[src/rtl/sbase_pgcb_n_if.sv]
// sbase_pgcb_n_if: sequencer/pulse-generator handshake bundle for sbase_pgcb_n
interface sbase_pgcb_n_if #(parameter int CNT_W = 8);
  logic             trg_one;
  logic             rdy_in;
  logic             fb;
  logic             mode;
  logic [CNT_W-1:0] target;
  logic             abort;
  logic [CNT_W-1:0] q;
  logic             pout_one;
  logic             rdy;
  logic             done;
  logic [1:0]       stat;
  modport master (
    output trg_one, rdy_in, fb, mode, target, abort,
    input  q, pout_one, rdy, done, stat
  );
  modport slave (
    input  trg_one, rdy_in, fb, mode, target, abort,
    output q, pout_one, rdy, done, stat
  );
endinterface

[src/rtl/sbase_pgcb_n.sv]
// sbase_pgcb_n: counted/free-run step pulse controller; watchdog built only with SBASE_PGCB_TIMEOUT_EN
module sbase_pgcb_n #(
  parameter int CNT_W     = 8,
  parameter int TO_CYCLES = 1024
) (
  input logic          CLK,
  input logic          R,
  sbase_pgcb_n_if.slave b
);
  typedef enum logic {IDLE, RUN} state_t;
  state_t           state, state_d;
  logic             s0, s1, pos, go, zero_go, to_hit, stop;
  logic             md, md_d, pout_d, done_d;
  logic [CNT_W-1:0] tgt, tgt_d, q_d;
  logic [1:0]       stat_d;
  if (CNT_W < 2 || TO_CYCLES < 1) begin : g_bad_param
    $error("sbase_pgcb_n: CNT_W must be >= 2 and TO_CYCLES >= 1");
  end
  assign pos     = s0 & ~s1;
  assign go      = state == IDLE && b.trg_one && b.rdy_in && !b.abort;
  assign zero_go = b.mode && b.target == '0;
  assign stop    = b.abort || to_hit || (pos && (b.fb || (md && b.q == tgt)));
  assign b.rdy   = state == IDLE;
`ifdef SBASE_PGCB_TIMEOUT_EN
  localparam int WD_W = $clog2(TO_CYCLES + 1);
  logic [WD_W-1:0] wd;
  // wd counts RUN edges since the last pulse; it hits the limit on the TO_CYCLES-th edge
  assign to_hit = state == RUN && wd == WD_W'(TO_CYCLES - 1);
  always_ff @(posedge CLK)
    if (R || state != RUN || pout_d) wd <= '0;
    else wd <= wd + 1'b1;
`else
  assign to_hit = 1'b0;
`endif
  always_ff @(posedge CLK)
    if (R) begin
      state      <= IDLE;
      s0         <= 1'b0;
      s1         <= 1'b0;
      md         <= 1'b0;
      tgt        <= '0;
      b.q        <= '0;
      b.pout_one <= 1'b0;
      b.done     <= 1'b0;
      b.stat     <= 2'b00;
    end else begin
      state      <= state_d;
      s0         <= b.rdy_in;
      s1         <= s0;
      md         <= md_d;
      tgt        <= tgt_d;
      b.q        <= q_d;
      b.pout_one <= pout_d;
      b.done     <= done_d;
      b.stat     <= stat_d;
    end
  always_comb
    state_d = state == IDLE ? (go && !zero_go ? RUN : IDLE) : (stop ? IDLE : RUN);
  always_comb begin
    q_d    = b.q;
    pout_d = 1'b0;
    done_d = 1'b0;
    stat_d = b.stat;
    tgt_d  = tgt;
    md_d   = md;
    if (state == IDLE) begin
      if (go) begin
        q_d    = zero_go ? '0 : CNT_W'(1);
        pout_d = !zero_go;
        done_d = zero_go;
        stat_d = 2'b00;
        tgt_d  = b.target;
        md_d   = b.mode;
      end
    end else if (b.abort) begin
      done_d = 1'b1;
      stat_d = 2'b10;
    end else if (to_hit) begin
      done_d = 1'b1;
      stat_d = 2'b11;
    end else if (pos) begin
      done_d = b.fb || (md && b.q == tgt);
      stat_d = b.fb ? 2'b01 : 2'b00;
      pout_d = !done_d;
      q_d    = done_d ? b.q : b.q + 1'b1;
    end
  end
endmodule

[src/flat_wrapper.sv]
// flat-port wrapper written by rule: the top's interface ports become plain ports
module sbase_pgcb_n_flat 
#(
  parameter int CNT_W     = 8,
  parameter int TO_CYCLES = 1024
)
  (CLK, R, b_trg_one, b_rdy_in, b_fb, b_mode, b_target, b_abort, b_q, b_pout_one, b_rdy, b_done, b_stat);
  sbase_pgcb_n_if #(.CNT_W(CNT_W)) b_i ();
  input logic CLK;
  input logic R;
  input wire logic [$bits(b_i.trg_one)-1:0] b_trg_one;
  input wire logic [$bits(b_i.rdy_in)-1:0] b_rdy_in;
  input wire logic [$bits(b_i.fb)-1:0] b_fb;
  input wire logic [$bits(b_i.mode)-1:0] b_mode;
  input wire logic [$bits(b_i.target)-1:0] b_target;
  input wire logic [$bits(b_i.abort)-1:0] b_abort;
  output wire logic [$bits(b_i.q)-1:0] b_q;
  output wire logic [$bits(b_i.pout_one)-1:0] b_pout_one;
  output wire logic [$bits(b_i.rdy)-1:0] b_rdy;
  output wire logic [$bits(b_i.done)-1:0] b_done;
  output wire logic [$bits(b_i.stat)-1:0] b_stat;
  assign b_i.trg_one = b_trg_one;
  assign b_i.rdy_in = b_rdy_in;
  assign b_i.fb = b_fb;
  assign b_i.mode = b_mode;
  assign b_i.target = b_target;
  assign b_i.abort = b_abort;
  assign b_q = b_i.q;
  assign b_pout_one = b_i.pout_one;
  assign b_rdy = b_i.rdy;
  assign b_done = b_i.done;
  assign b_stat = b_i.stat;
  sbase_pgcb_n #(.CNT_W(CNT_W), .TO_CYCLES(TO_CYCLES)) u_core (.CLK(CLK), .R(R), .b(b_i));
endmodule
[config.mk]
export PLATFORM = ihp-sg13g2
export DESIGN_NAME = sbase_pgcb_n_flat
export DESIGN_NICKNAME = d
export VERILOG_FILES = /design/src/rtl/sbase_pgcb_n_if.sv /design/src/rtl/sbase_pgcb_n.sv /design/src/flat_wrapper.sv
export SDC_FILE = /design/constraint.sdc
export NUM_CORES = 1
export LEC_CHECK = 0
export BUFFER_PORTS_ARGS = -buffer_cell sg13g2_buf_4
export CAP_MARGIN = 20
export CORE_UTILIZATION = 55
export DETAILED_ROUTE_END_ITERATION = 8
export PLACE_DENSITY = 0.77
export REMOVE_ABC_BUFFERS = 1
export SYNTH_ARGS = -nofsm -noshare
export SYNTH_HDL_FRONTEND = slang
export SYNTH_SLANG_ARGS = --single-unit
[constraint.sdc]
create_clock -name CLK -period 1.5 [get_ports CLK]
set_input_delay 0 -clock CLK [delete_from_list [all_inputs] [get_ports CLK]]
set_output_delay 0 -clock CLK [all_outputs]
set_load 0.02 [all_outputs]
[ihp-sg13g2_excerpts/config.mk]
# Some lines of ihp-sg13g2/config.mk
# A value set with ?= is a default, which the design's own settings replace.
export DONT_USE_CELLS += \
sg13g2_lgcp_1 \
sg13g2_sighold \
sg13g2_slgcp_1 \
sg13g2_dfrbp_2
export MIN_ROUTING_LAYER    ?= Metal2
export MAX_ROUTING_LAYER    ?= Metal5
[ihp-sg13g2_excerpts/tech.lef]
# Some lines of ihp-sg13g2/lef/sg13g2_tech.lef
LAYER Metal1
  TYPE ROUTING ;
  DIRECTION HORIZONTAL ;
  PITCH 0.42 ;
  WIDTH 0.16 ;
END Metal1
LAYER Metal2
  TYPE ROUTING ;
  DIRECTION VERTICAL ;
  PITCH 0.48 ;
  WIDTH 0.20 ;
END Metal2
LAYER Metal3
  TYPE ROUTING ;
  DIRECTION HORIZONTAL ;
  PITCH 0.42 ;
  WIDTH 0.20 ;
END Metal3
LAYER Metal4
  TYPE ROUTING ;
  DIRECTION VERTICAL ;
  PITCH 0.48 ;
  WIDTH 0.20 ;
END Metal4
LAYER Metal5
  TYPE ROUTING ;
  DIRECTION HORIZONTAL ;
  PITCH 0.42 ;
  WIDTH 0.20 ;
END Metal5
# Some lines of ihp-sg13g2/lef/sg13g2_stdcell.lef
SITE CoreSite
  CLASS CORE ;
  SIZE 0.48 BY 3.78 ;
END CoreSite
[ihp-sg13g2_excerpts/setRC.tcl]
# Some lines of ihp-sg13g2/setRC.tcl
# kohm/um and pF/um, for estimates until the routed wires are extracted.
set_layer_rc -layer Metal2 -resistance 2.53519E-03 -capacitance 1.69121E-04
set_layer_rc -layer Metal3 -resistance 1.54329E-03 -capacitance 1.82832E-04
set_layer_rc -layer Metal4 -resistance 6.31424E-04 -capacitance 1.66454E-04
set_layer_rc -layer Metal5 -resistance 6.84051E-04 -capacitance 8.57431E-05
set_wire_rc -signal -resistance 2.07259E-03 -capacitance 1.73072E-04
set_wire_rc -clock -resistance 2.48603E-03 -capacitance 1.44812E-04
[ihp-sg13g2_excerpts/cells.lib]
/* Excerpt of the cell library that the flow read, with its values unchanged. Cells: for some kinds
   of gate, the type with the most total area after synthesis of the first run. Some cells of the
   worst setup path after layout of the first run are included. Some of that path's arcs have their
   delay table, with only the index points near the path's slews and loads. The other tables are
   samples, cut to their first index points. Other cells, attributes and tables are omitted. */
/* ihp-sg13g2/lib/sg13g2_stdcell_typ_1p20V_25C.lib */
library (sg13g2_stdcell_typ_1p20V_25C) {
  delay_model : table_lookup;
  capacitive_load_unit (1,pf);
  leakage_power_unit : "1pW";
  time_unit : "1ns";
  voltage_unit : "1V";
  nom_temperature : 25;
  nom_voltage : 1.2;
  operating_conditions (sg13g2_stdcell_typ_1p20V_25C) {
    process : 1;
    temperature : 25;
    voltage : 1.2;
  }
  power_lut_template (POWER_7x7ds1) {
    variable_1 : input_transition_time;
    variable_2 : total_output_net_capacitance;
  }
  lu_table_template (TIMING_DELAY_7x7ds1) {
    variable_1 : input_net_transition;
    variable_2 : total_output_net_capacitance;
  }
  power_lut_template (passive_POWER_7x1ds1) {
    variable_1 : input_transition_time;
  }
  cell (sg13g2_a21oi_1) {
    area : 9.072;
    cell_leakage_power : 114.477;
    pin (Y) {
      direction : "output";
      function : "!((A1*A2)+B1)";
    }
    pin (A1) {
      direction : "input";
      capacitance : 0.00301392;
    }
    pin (A2) {
      direction : "input";
      capacitance : 0.00304949;
    }
    pin (B1) {
      direction : "input";
      capacitance : 0.00287829;
    }
  }
  cell (sg13g2_dfrbpq_1) {
    area : 48.9888;
    cell_leakage_power : 510.516;
    pin (Q) {
      direction : "output";
      function : "IQ";
      timing () {
        related_pin : "CLK";
        timing_sense : non_unate;
        timing_type : rising_edge;
        cell_rise (TIMING_DELAY_7x7ds1) {
          index_1 ("0.0186, 0.0966");
          index_2 ("0.039, 0.0648, 0.108");
          values ( \
            "0.264872, 0.336742, 0.456284", \
            "0.303134, 0.374646, 0.494267" \
          );
        }
      }
    }
    pin (CLK) {
      direction : "input";
      capacitance : 0.00276968;
      internal_power () {
        rise_power (passive_POWER_7x1ds1) {
          index_1 ("0.0186, 0.0966");
          values ( \
            "0.0110468, 0.0106605" \
          );
        }
      }
    }
    pin (D) {
      direction : "input";
      capacitance : 0.00141962;
    }
    pin (RESET_B) {
      direction : "input";
      capacitance : 0.00508666;
    }
    ff (IQ,IQN) {
      clear : "RESET_B'";
      clocked_on : "CLK";
      next_state : "D";
    }
  }
  cell (sg13g2_nand2_1) {
    area : 7.2576;
    cell_leakage_power : 81.2456;
    pin (Y) {
      direction : "output";
      function : "!(A*B)";
      internal_power () {
        related_pin : "B";
        rise_power (POWER_7x7ds1) {
          index_1 ("0.0186, 0.0966, 0.174");
          index_2 ("0.001, 0.0234");
          values ( \
            "0.00191815, 0.00206323", \
            "0.00176814, 0.00192937", \
            "0.00188254, 0.00186873" \
          );
        }
      }
    }
    pin (A) {
      direction : "input";
      capacitance : 0.00288593;
    }
    pin (B) {
      direction : "input";
      capacitance : 0.00297812;
    }
  }
  cell (sg13g2_nand4_1) {
    area : 10.8864;
    pin (Y) {
      direction : "output";
      function : "!(A*B*C*D)";
      timing () {
        related_pin : "C";
        timing_sense : negative_unate;
        timing_type : combinational;
        cell_fall (TIMING_DELAY_7x7ds1) {
          index_1 ("0.0186, 0.0966, 0.174, 0.3294");
          index_2 ("0.001, 0.0234");
          values ( \
            "0.0791897, 0.257114", \
            "0.10484, 0.287102", \
            "0.122763, 0.31317", \
            "0.149237, 0.359991" \
          );
        }
      }
    }
    pin (A) {
      direction : "input";
      capacitance : 0.00287103;
    }
    pin (B) {
      direction : "input";
      capacitance : 0.00301034;
    }
    pin (C) {
      direction : "input";
      capacitance : 0.00302907;
    }
    pin (D) {
      direction : "input";
      capacitance : 0.00299934;
    }
  }
  cell (sg13g2_nor4_1) {
    area : 10.8864;
    pin (Y) {
      direction : "output";
      function : "!(A+B+C+D)";
      timing () {
        related_pin : "D";
        timing_sense : negative_unate;
        timing_type : combinational;
        cell_rise (TIMING_DELAY_7x7ds1) {
          index_1 ("0.0966, 0.174");
          index_2 ("0.001, 0.0234");
          values ( \
            "0.0957404, 0.36616", \
            "0.114737, 0.393262" \
          );
        }
      }
    }
    pin (A) {
      direction : "input";
      capacitance : 0.00298675;
    }
    pin (B) {
      direction : "input";
      capacitance : 0.003003;
    }
    pin (C) {
      direction : "input";
      capacitance : 0.00297233;
    }
    pin (D) {
      direction : "input";
      capacitance : 0.00283259;
    }
  }
  cell (sg13g2_or3_1) {
    area : 12.7008;
    pin (X) {
      direction : "output";
      function : "(A+B+C)";
      timing () {
        related_pin : "C";
        timing_sense : positive_unate;
        timing_type : combinational;
        cell_fall (TIMING_DELAY_7x7ds1) {
          index_1 ("0.174, 0.3294, 0.6408");
          index_2 ("0.001, 0.0234, 0.039");
          values ( \
            "0.164365, 0.241043, 0.27962", \
            "0.199386, 0.278259, 0.316905", \
            "0.247848, 0.333104, 0.372336" \
          );
        }
      }
    }
    pin (A) {
      direction : "input";
      capacitance : 0.00259423;
    }
    pin (B) {
      direction : "input";
      capacitance : 0.00252763;
    }
    pin (C) {
      direction : "input";
      capacitance : 0.00240308;
    }
  }
  cell (sg13g2_or4_1) {
    area : 14.5152;
    pin (X) {
      direction : "output";
      function : "(A+B+C+D)";
      timing () {
        related_pin : "C";
        timing_sense : positive_unate;
        timing_type : combinational;
        cell_rise (TIMING_DELAY_7x7ds1) {
          index_1 ("0.0966, 0.174");
          index_2 ("0.001, 0.0234");
          values ( \
            "0.102769, 0.170499", \
            "0.128953, 0.197958" \
          );
        }
      }
    }
    pin (A) {
      direction : "input";
      capacitance : 0.00258785;
    }
    pin (B) {
      direction : "input";
      capacitance : 0.00249715;
    }
    pin (C) {
      direction : "input";
      capacitance : 0.00246439;
    }
    pin (D) {
      direction : "input";
      capacitance : 0.00238229;
    }
  }
  cell (sg13g2_xnor2_1) {
    area : 14.5152;
    pin (Y) {
      direction : "output";
      function : "!(A^B)";
      timing () {
        related_pin : "B";
        timing_sense : non_unate;
        timing_type : combinational;
        cell_rise (TIMING_DELAY_7x7ds1) {
          index_1 ("0.0966, 0.174, 0.3294");
          index_2 ("0.001, 0.0234");
          values ( \
            "0.0754391, 0.216223", \
            "0.0931871, 0.250497", \
            "0.117208, 0.310498" \
          );
        }
      }
    }
    pin (A) {
      direction : "input";
      capacitance : 0.00562179;
    }
    pin (B) {
      direction : "input";
      capacitance : 0.00508831;
    }
  }
}
## Word level (Yosys, flattened, before mapping)

Cells that the tools add are included.

| storage, ports and cells | value |
|---|---|
| logic and storage cells | 57 |
| bits in registers | 24 |
| bits of input ports | 15 |

| cells by class | value |
|---|---|
| multiplexer cells | 22 |
| reduce and logical (&&, ||, !) cells | 17 |
| bitwise operators | 3 |
| eq/ne operators | 5 |
| add/sub/neg operators | 1 |

Operators with widths:

| cell | number |
|---|---|
| 2-to-1 mux 8 bit | 5 |
| 2-to-1 mux 1 bit | 13 |
| adder 8 x 1 -> 8 bit, second input constant | 1 |
| == test 8 bit | 1 |
| zero test 8 bit | 1 |
| 2-to-1 mux 2 bit | 4 |
| logical AND 1 bit | 7 |
| != test 2 bit, second input constant | 3 |
| AND reduction 2 bit | 2 |
| AND reduction 4 bit | 1 |
| zero test 1 bit | 3 |
| != test 3 bit, second input constant | 1 |
| logical OR 1 bit | 2 |
| NOT 1 bit | 2 |
| nonzero test 2 bit | 1 |
| AND 1 bit | 1 |

## Depth between registers and ports, before layout

Gate-level depths: netlist of the first run.

| logic depth | value |
|---|---|
| depth after elaboration | 7 |
| depth in mapped cells | 7 |
| depth with buffers taken out | 5 |

## Worst setup path before layout of the first run

OpenSTA, ideal clock, no wires.

| timing path | value |
|---|---|
| kind | register to register |
| start point | register, netlist name u_core.b.q[1] |
| end point | register, netlist name u_core.b.q[0] |
| arrival time | 1.050 ns |
| period minus slack after synthesis | 1.166 ns |
| setup time | 0.116 ns |
| data required time | 1.384 ns |
| setup slack | 0.334 ns |
| cell stages (with the launch flop) | 7 |
| path through | dfrbpq_1 -> xnor2_1 -> nand4_1 -> or3_1 -> buf_4 -> nor4_1 -> or4_1 |

| between the ends | value |
|---|---|
| longest elaborated chain between the ends | 5 |

Ends and longest elaborated chain:

| what | RTL line | text |
|---|---|---|
| == test 8 bit | sbase_pgcb_n.sv:82 | `done_d = b.fb \|\| (md && b.q == tgt);` |
| logical AND 1 bit | sbase_pgcb_n.sv:82 |  |
| logical OR 1 bit | sbase_pgcb_n.sv:82 |  |
| != test 2 bit (no source line) | - |  |
| AND reduction 4 bit (no source line) | - |  |

Every way passes these cells.
A chain may end at the register's enable or synchronous reset.

## Worst setup path in the final report of the first run

| timing path | value |
|---|---|
| start point | register, netlist name u_core.b.q[1] |
| end point | register, netlist name u_core.b.q[0] |

| between the ends | value |
|---|---|
| longest elaborated chain between the ends | 5 |

Ends and longest elaborated chain:

| what | RTL line |
|---|---|
| == test 8 bit | sbase_pgcb_n.sv:82 |
| logical AND 1 bit | sbase_pgcb_n.sv:82 |
| logical OR 1 bit | sbase_pgcb_n.sv:82 |
| != test 2 bit (no source line) | - |
| AND reduction 4 bit (no source line) | - |

Every way passes these cells.

## Use of the excerpt's cells after synthesis of the first run

Instances and area:

| cell type | number | total area (um^2) |
|---|---|---|
| dfrbpq_1 | 24 | 1175.7 |
| nand2_1 | 29 | 210.5 |
| a21oi_1 | 19 | 172.4 |
| xnor2_1 | 8 | 116.1 |
| nor4_1 | 7 | 76.2 |
| or3_1 | 3 | 38.1 |
| nand4_1 | 3 | 32.7 |
| or4_1 | 1 | 14.5 |
| other types (20) | 73 | 676.5 |
| total | 167 | 2512.6 |

## Cell delays on the worst setup path of the routed design of the first run

Loads are pin plus wire capacitance. Wire resistance can move a delay away from a plain table lookup.

| launch | value |
|---|---|
| kind | register to register |
| clock arrival at the launching flip-flop | 0.1986 ns |

Arcs:

| cell type | timing arc | edges | wire delay to the input (ns) | input slew (ns) | load capacitance (pF) | cell delay (ns) | output arrival (ns) |
|---|---|---|---|---|---|---|---|
| dfrbpq_1 | CLK->Q | rise->rise | 0.0000 | 0.0679 | 0.0408 | 0.2935 | 0.4921 |
| xnor2_1 | B->Y | rise->rise | 0.0007 | 0.1701 | 0.0100 | 0.1552 | 0.6480 |
| nand4_1 | C->Y | rise->fall | 0.0000 | 0.1276 | 0.0166 | 0.2412 | 0.8894 |
| or3_1 | C->X | fall->fall | 0.0002 | 0.2144 | 0.0380 | 0.2864 | 1.1760 |
| nor4_1 | D->Y | fall->rise | 0.0004 | 0.1372 | 0.0035 | 0.1361 | 1.3125 |
| or4_1 | C->X | rise->rise | 0.0000 | 0.1324 | 0.0030 | 0.1208 | 1.4334 |

| at the end point | value |
|---|---|
| arrival time | 1.4334 ns |
| data required time | 1.5903 ns |
| setup slack | 0.1569 ns |

==> flow_summary.toml, run 1 <==
[status]
status = "completed"

[power]
power_density_nw_per_um2 = 363
intPower_uw = 999
p_leak_nw = 84.9
seq_power_share_pct = 74.0
peakVddDrop_mv = 5.64
pwr-share-comb_pct = 9.7
power.total_mw = 1.19
pwr-share-clk_pct = 16.2
p_switching_uw = 193
swShare_pct = 16.2

[drt]
routed_wl_um = 5130
ant_nets = 0
drt_iter0_drc = 125
via_per_inst = 5.99
vias = 1390
drc = 0
firstDrtPassIters = 4
post_drt_wl_per_cell_um = 22.1

[sta]
slew-limit-headroom_pct = 86.6
fin_ws_ns = 0.157
rsz0062_at_grt = "false"
setup_tns_ns = 0
fmax_ghz = 0.745
drv_fanout = 0
finalCriticalPeriod_ns = 1.34
worst_pin_slew_ns = 0.335
hold_viol = 0
final-setup-viol-count = 0
min_period_over_period_pct = 89.5
finalHoldWorstSlack_ns = 0.0258
slew_violations = 0
clock_skew_ns = 0.00452

[die]
die_area_um2 = 10500
core_area_um2 = 4320
die_h_um = 103
n_tap_cell = 0
io_pins = 28
start_util_pct = 58.2
die_w_um = 103
rows = 17

[critical_path]
rr_startpoint = "u_core.b.q[1]"
critPathCapture = "u_core.b.q[0]"
cp_max_fo = 8
critPathMaxStageDelay_ns = 0.29
crit_chain = "xnor2_1 -> nand4_1 -> or3_1 -> nor4_1 -> or4_1"
ff2ff_setup_slack_ns = 0.16
reg2reg_depth = 5
critPathLaunchType = "flop"
endpoint_kind = "flop"
r2r-end = "u_core.b.q[0]"
crit_slowest_cell = "dfrbpq_1"
critPathLaunch = "u_core.b.q[1]"
crit_arrival_ns = 1.43
required_ns = 1.59
critPathKind = "reg -> reg"

[clock_tree]
cts-root-buf = "buf_2"
cts_htree_levels = 2
clk_pin_slew_ns = 0.07
numCtsBuffers = 5
clk_latency_ns = 0.20
cts_tree = "built"
cts_setup_buffers = 0
clockBufferDepth = 2
clock-sinks = 24

[yosys]
synth-warning-count = 1
synth.avg_cell_area_um2 = 15.0
ys_seq_area_share_pct = 46.8
synth.ff_latch_count = 24
synthDistinctLibCells = 28
synthCells = 167
syn_area_um2 = 2510

[run]
cap_violations = 0

[placement]
dp_cells = 215
place_hpwl_um = 3860
place_ws_ns = 0.252
numPortBuffers = 27
gp_congestion = 0.492
postPlaceCellArea_um2 = 3050

[finish]
mostFrequentLayoutCells = "nand2_1, buf_4, dfrbpq_1, tiehi, a21oi_1"
register_area_um2 = 1180
syn2layout_area_growth_pct = 30.9
stdcell_count = 232
postLayoutCoreUtil_pct = 76.2
layout-drive-gt1-share_pct = 14.7
final_cell_area_um2 = 3290
layout_commonest_cell = "nand2_1"
diodes = 0
multiInputGateArea_um2 = 1220
nets = 249
fillers = 188

[global_routing]
grt_pass1_wl_um = 8730
track_usage_pct = 7.36
grt_max_degree = 9
grt_pass1_vias = 1441
antenna_found_initial = 0
overflow = 0

[min_path]
hold_class = "in -> reg"
## cell type report
cell class | count | share of cell area (%)
Clock buffer | 5 | 1.38
Inverter | 3 | 0.496
Multi-Input combinational cell | 128 | 37.2
Sequential cell | 24 | 35.7
Tie cell | 24 | 5.30
Timing Repair Buffer | 48 | 19.9
## logic make-up after synthesis
logic type,synth area share [%]
buf+inv,4.19
compound gates,15.7
simple gates,28.4
flops,46.8
other cells,0.289
xor+xnor,4.62
## registers in the layout (all words and copies together) (netlist names)
signal and flops:
u_core.state 1, u_core.b.pout_one 1, u_core.tgt 8, u_core.md 1, u_core.b.stat 2, u_core.b.done 1, u_core.s0 1, u_core.b.q 8
u_core.s1 1
## metal layers
layer   share of wire [%]  GRT usage (%)  vias up  wire length, um
Metal5                  0              0        -                0
Metal4                6.2          0.418        0              320
Metal3                 41           10.4       51             2100
Metal2                 53           20.0      625             2710
Metal1                  -              -      714                -
## power groups by stage
stage                     Combinational (mW)  Clock [mW]  Sequential (mW)
after global placement                0.0907           0            0.899
final                                  0.116       0.194            0.883
after global routing                   0.128       0.225            0.881
after floorplan                       0.0431           0            0.900
after detailed placement              0.0925           0            0.899
after CTS                              0.112       0.200            0.882
## what timing repair did
| item | in CTS | in global routing |
|---|---|---|
| hold buffers | 12 | 0 |
| resized for setup | 0 | 0 |
| endpoints found under the hold margin | 16 | 0 |
## critical path, delay by kind of cell, from the launching register on
family,cells,cell delay [ns]
xor gates and xnor gates,1,0.16
DFF,1,0.29
and+or+nand+nor,4,0.79
## worst min-delay path by stage
stage | to | slack [ns] | from | depth (start not counted)
3_3_place_gp | u_core.s0 | 0.16 | b_rdy_in | 2
3_5_place_dp | u_core.s0 | 0.16 | b_rdy_in | 2
4_1_cts | u_core.b.done | 0.02 | b_abort | 3
6_report | u_core.b.done | 0.03 | b_abort | 3
2_1_floorplan | u_core.b.pout_one | 0.05 | R | 1
5_1_grt | u_core.b.done | 0.02 | b_abort | 3
## synth_stat cells
| cell type | instances | area share, % |
|---|---|---|
| a21o_1 | 1 | 0.51 |
| a21oi_1 | 19 | 6.9 |
| a221oi_1 | 1 | 0.58 |
| a22oi_1 | 8 | 3.5 |
| and2_1 | 2 | 0.72 |
| and3_1 | 3 | 1.5 |
| and4_1 | 1 | 0.58 |
| buf_1 | 9 | 2.6 |
| buf_2 | 1 | 0.36 |
| buf_4 | 1 | 0.58 |
| dfrbpq_1 | 24 | 47 |
| inv_1 | 3 | 0.65 |
| nand2_1 | 29 | 8.4 |
| nand2b_1 | 2 | 0.72 |
| nand3_1 | 4 | 1.4 |
| nand4_1 | 3 | 1.3 |
| nor2_1 | 9 | 2.6 |
| nor2b_1 | 5 | 1.8 |
| nor3_1 | 7 | 2.5 |
| nor3_2 | 1 | 0.65 |
| nor4_1 | 7 | 3.0 |
| o21ai_1 | 12 | 4.3 |
| or2_1 | 1 | 0.36 |
| or3_1 | 3 | 1.5 |
| or4_1 | 1 | 0.58 |
| or4_2 | 1 | 0.65 |
| tiehi | 1 | 0.29 |
| xnor2_1 | 8 | 4.6 |
(Power assumes the default switching activity.)
==> inputs of run 2 (changes only) <==
CELL_PAD_IN_SITES_DETAIL_PLACEMENT = 1   (was unset)
CELL_PAD_IN_SITES_GLOBAL_PLACEMENT = 2   (was unset)
CORE_UTILIZATION = 35   (was 55)
==> flow_summary.toml, run 2 (synthesis gave the netlist of run 1 again) <==
[placement]
numPortBuffers = 27
dp_cells = 216
place_hpwl_um = 4300
gp_congestion = 0.471

[die]
die_w_um = 120
core_area_um2 = 6990
die_h_um = 120
die_area_um2 = 14300
start_util_pct = 36.0
rows = 22
n_tap_cell = 0
io_pins = 28

[clock_tree]
cts_htree_levels = 2
clk_latency_ns = 0.19
clockBufferDepth = 2
cts_resized = 0
numCtsBuffers = 5
clock-sinks = 24
clk_pin_slew_ns = 0.05
cts_tree = "built"
cts-root-buf = "buf_4"

[power]
intPower_mw = 1.06
seq_power_share_pct = 70.1
power_density_nw_per_um2 = 381
p_switching_uw = 206
peakVddDrop_mv = 4.51
pwr-share-clk_pct = 20.6
pwr-share-comb_pct = 9.3
power.total_mw = 1.27
swShare_pct = 16.2
p_leak_nw = 223

[critical_path]
critPathMaxStageDelay_ns = 0.28
required_ns = 1.55
ff2ff_setup_slack_ns = 0.18
crit_arrival_ns = 1.37
critPathKind = "reg -> reg"
crit_slowest_cell = "dfrbpq_1"
endpoint_kind = "flop"
critPathLaunchType = "flop"
cp_max_fo = 8
crit_family = "simple AND/OR/NAND/NOR gates"
crit_chain = "xnor2_1 -> nand4_1 -> nor3_1 -> o21ai_1 -> a221oi_1"
critPathBufInv = 0

[global_routing]
antenna_found_initial = 0
use_metal2_pct = 14.5
grt_max_degree = 9
grt_pass1_vias = 1483
grt_util_metal4_pct = 0
grt_pass1_wl_um = 9140
overflow = 0
grtUsagemetal3_pct = 9.17
top_usage_layer = "Metal2"
track_usage_pct = 5.76

[status]
status = "completed"

[drt]
ant_nets = 0
via_per_inst = 5.76
drt_iter0_drc = 41
routed_wl_um = 5590
post_drt_wl_per_cell_um = 24.0
vias = 1342
drc = 0
firstDrtPassIters = 4

[min_path]
hold_class = "in -> reg"

[sta]
worst_pin_slew_ns = 0.400
finalHoldWorstSlack_ns = 0.0308
drv_fanout = 0
slew-limit-headroom_pct = 84.0
hold_viol = 0
min_period_over_period_pct = 87.7
finalCriticalPeriod_ns = 1.32
clock_skew_ns = 0.00522
fmax_ghz = 0.760
slew_violations = 0
final-setup-viol-count = 0
setup_tns_ns = 0
rsz0062_at_grt = "false"

[finish]
stdcell_count = 233
mostFrequentLayoutCells = "buf_4, nand2_1, dfrbpq_1, tiehi, a21oi_1"
multiInputGateArea_um2 = 1220
diodes = 0
register_area_um2 = 1180
nets = 250
fillers = 504
layout-drive-gt1-share_pct = 14.6
syn2layout_area_growth_pct = 32.3
layout_commonest_cell = "buf_4"
top_regs = "u_core.b.q x8, u_core.tgt x8, u_core.b.stat x2"

[run]
cap_violations = 0
[run 2: what timing repair did]
| item | CTS | global route |
|---|---|---|
| hold buffers | 12 | 0 |
| endpoints found under the hold margin | 11 | 0 |
| setup buffers | 0 | 0 |
[run 2: layout make-up]
type / count / share of cell area, %
Tie cell: 24 / 5.24
Sequential cell: 24 / 35.4
Clock buffer: 5 / 2.18
Inverter: 3 / 0.491
Multi-Input combinational cell: 128 / 36.8
Timing Repair Buffer: 49 / 19.9
[run 2: final timing paths]
path | from | endpoint | depth (start not counted)
setup / recovery | u_core.b.q[1] | u_core.b.done | 5
hold / removal | b_abort | u_core.b.stat[1] | 3
setup reg to reg | u_core.b.q[1] | u_core.b.done | 5
hold reg to reg | u_core.s0 | u_core.s1 | 1
[run 2: routing by layer]
metal   vias to the layer above  wire length [um]  part of all wire, %
Metal5                        -                 0                    0
Metal4                        0                52                 0.93
Metal3                       23              2420                   43
Metal2                      601              3110                   56
Metal1                      718                 -                    -
[run 2: power groups by stage]
stage               Sequential [mW]  Clock, mW  Combinational [mW]
floorplan                     0.900          0              0.0431
global placement              0.900          0              0.0943
detailed placement            0.900          0              0.0956
CTS                           0.888      0.278               0.115
global route                  0.888      0.301               0.130
finish                        0.888      0.262               0.117
[run 2: tightest hold or removal path, cell delays in order]
cell and delay (ns):
buf_4 0.07, a22oi_1 0.08, nor2_1 0.04
[run 2: through the flow]
step           utilization (%)  cell area (um2)  setup slack [ns]
2_1_floorplan                -             2590            0.0671
3_3_place_gp              43.7             3060             0.250
3_5_place_dp              43.7             3060             0.216
4_1_cts                   47.6             3320             0.193
5_1_grt                   47.6             3320            0.0768
6_report                  47.6             3320             0.185
==> inputs of run 3 (changes only) <==
MAX_ROUTING_LAYER = Metal4   (was unset)
TNS_END_PERCENT = 10   (was unset)
==> flow_summary.toml, run 3 (synthesis gave the netlist of run 1 again) <==
[global_routing]
antenna_found_initial = 0
track_usage_pct = 8.02
grt_pass1_wl_um = 9180
grt_max_degree = 9
overflow = 0
grt_pass1_vias = 1495

[power]
power_density_nw_per_um2 = 381
power.total_mw = 1.27
p_leak_nw = 223
peakVddDrop_mv = 4.51

[clock_tree]
cts-root-buf = "buf_4"
cts_resized = 0
cts_htree_levels = 2
clock-sinks = 24
numCtsBuffers = 5
cts_tree = "built"
clk_latency_ns = 0.19
clockBufferDepth = 2
hold_buffers = 12
clk_pin_slew_ns = 0.05
cts_setup_buffers = 0

[sta]
clock_skew_ns = 0.00562
hold_viol = 0
slew-limit-headroom_pct = 84.3
rsz0062_at_grt = "false"
setup_tns_ns = 0
slew_violations = 0
finalCriticalPeriod_ns = 1.30
final-setup-viol-count = 0
min_period_over_period_pct = 86.9
drv_fanout = 0
fin_ws_ns = 0.197
worst_pin_slew_ns = 0.393
fmax_ghz = 0.767

[critical_path]
critPathLaunchType = "flop"
required_ns = 1.56
rr_startpoint = "u_core.b.q[1]"
crit_arrival_ns = 1.36
cp_max_fo = 8
endpoint_kind = "flop"
critPathLaunch = "u_core.b.q[1]"
critPathKind = "reg -> reg"

[drt]
routed_wl_um = 5590
post_drt_wl_per_cell_um = 24.0
drc = 0
firstDrtPassIters = 4
drt_iter0_drc = 36
via_per_inst = 5.72
vias = 1332
ant_nets = 0

[die]
rows = 22
n_tap_cell = 0
core_area_um2 = 6990
start_util_pct = 36.0
die_w_um = 120
io_pins = 28
die_h_um = 120
die_area_um2 = 14300

[status]
status = "completed"

[placement]
place_hpwl_um = 4300
gp_congestion = 0.584
numPortBuffers = 27
place_ws_ns = 0.216

[finish]
mostFrequentLayoutCells = "buf_4, nand2_1, dfrbpq_1, tiehi, a21oi_1"
layout_commonest_cell = "buf_4"
nets = 250
top_regs = "u_core.b.q x8, u_core.tgt x8, u_core.b.stat x2"
syn2layout_area_growth_pct = 32.3
layout-drive-gt1-share_pct = 14.6
diodes = 0

[min_path]
min_from = "b_abort"
hold_class = "in -> reg"

[run]
cap_violations = 0
run 3: cell counts in the layout (fill, tap and decap cells not counted):
No cell type changed its count.
run 3: per-stage QoR:
step / area (um2) / utilization, % / instances / hold slack [ns]
floorplan: 2590 / - / 179 / 0.0527
global placement: 3060 / 43.7 / 216 / 0.160
detailed placement: 3060 / 43.7 / 216 / 0.164
CTS: 3320 / 47.6 / 233 / 0.0251
global route: 3320 / 47.6 / 233 / 0.0198
finish: 3320 / 47.6 / 233 / 0.0321
run 3: final timing paths:
kind | endpoint | slack [ns] | cells past startpoint
max | u_core.b.done | 0.20 | 5
min | u_core.b.stat[1] | 0.03 | 3
max reg2reg | u_core.b.done | 0.20 | 5
min reg2reg | u_core.s1 | 0.29 | 1
run 3: critical path: stages, from the launching register on:
cell      delay (ns)
dfrbpq_1        0.28
xnor2_1         0.14
nand4_1         0.22
nor3_1          0.23
o21ai_1         0.13
a221oi_1        0.15
run 3: power breakdown:
group	switching, mW	internal (mW)
Sequential	0.00786	0.880
Clock	0.139	0.123
Combinational	0.0592	0.0579
run 3: per-layer routing:
metal | vias to the layer above | GRT usage [%] | wire length (um)
Metal5 | - | - | 0
Metal4 | 0 | 0 | 53
Metal3 | 14 | 9.17 | 2420
Metal2 | 599 | 14.5 | 3110
Metal1 | 719 | - | -
run 3: final cells by class:
type | instances | area, um2
Timing Repair Buffer | 49 | 660
Inverter | 3 | 16.3
Sequential cell | 24 | 1180
Multi-Input combinational cell | 128 | 1220
Clock buffer | 5 | 72.6
Fill cell | 504 | 3660
Tie cell | 24 | 174
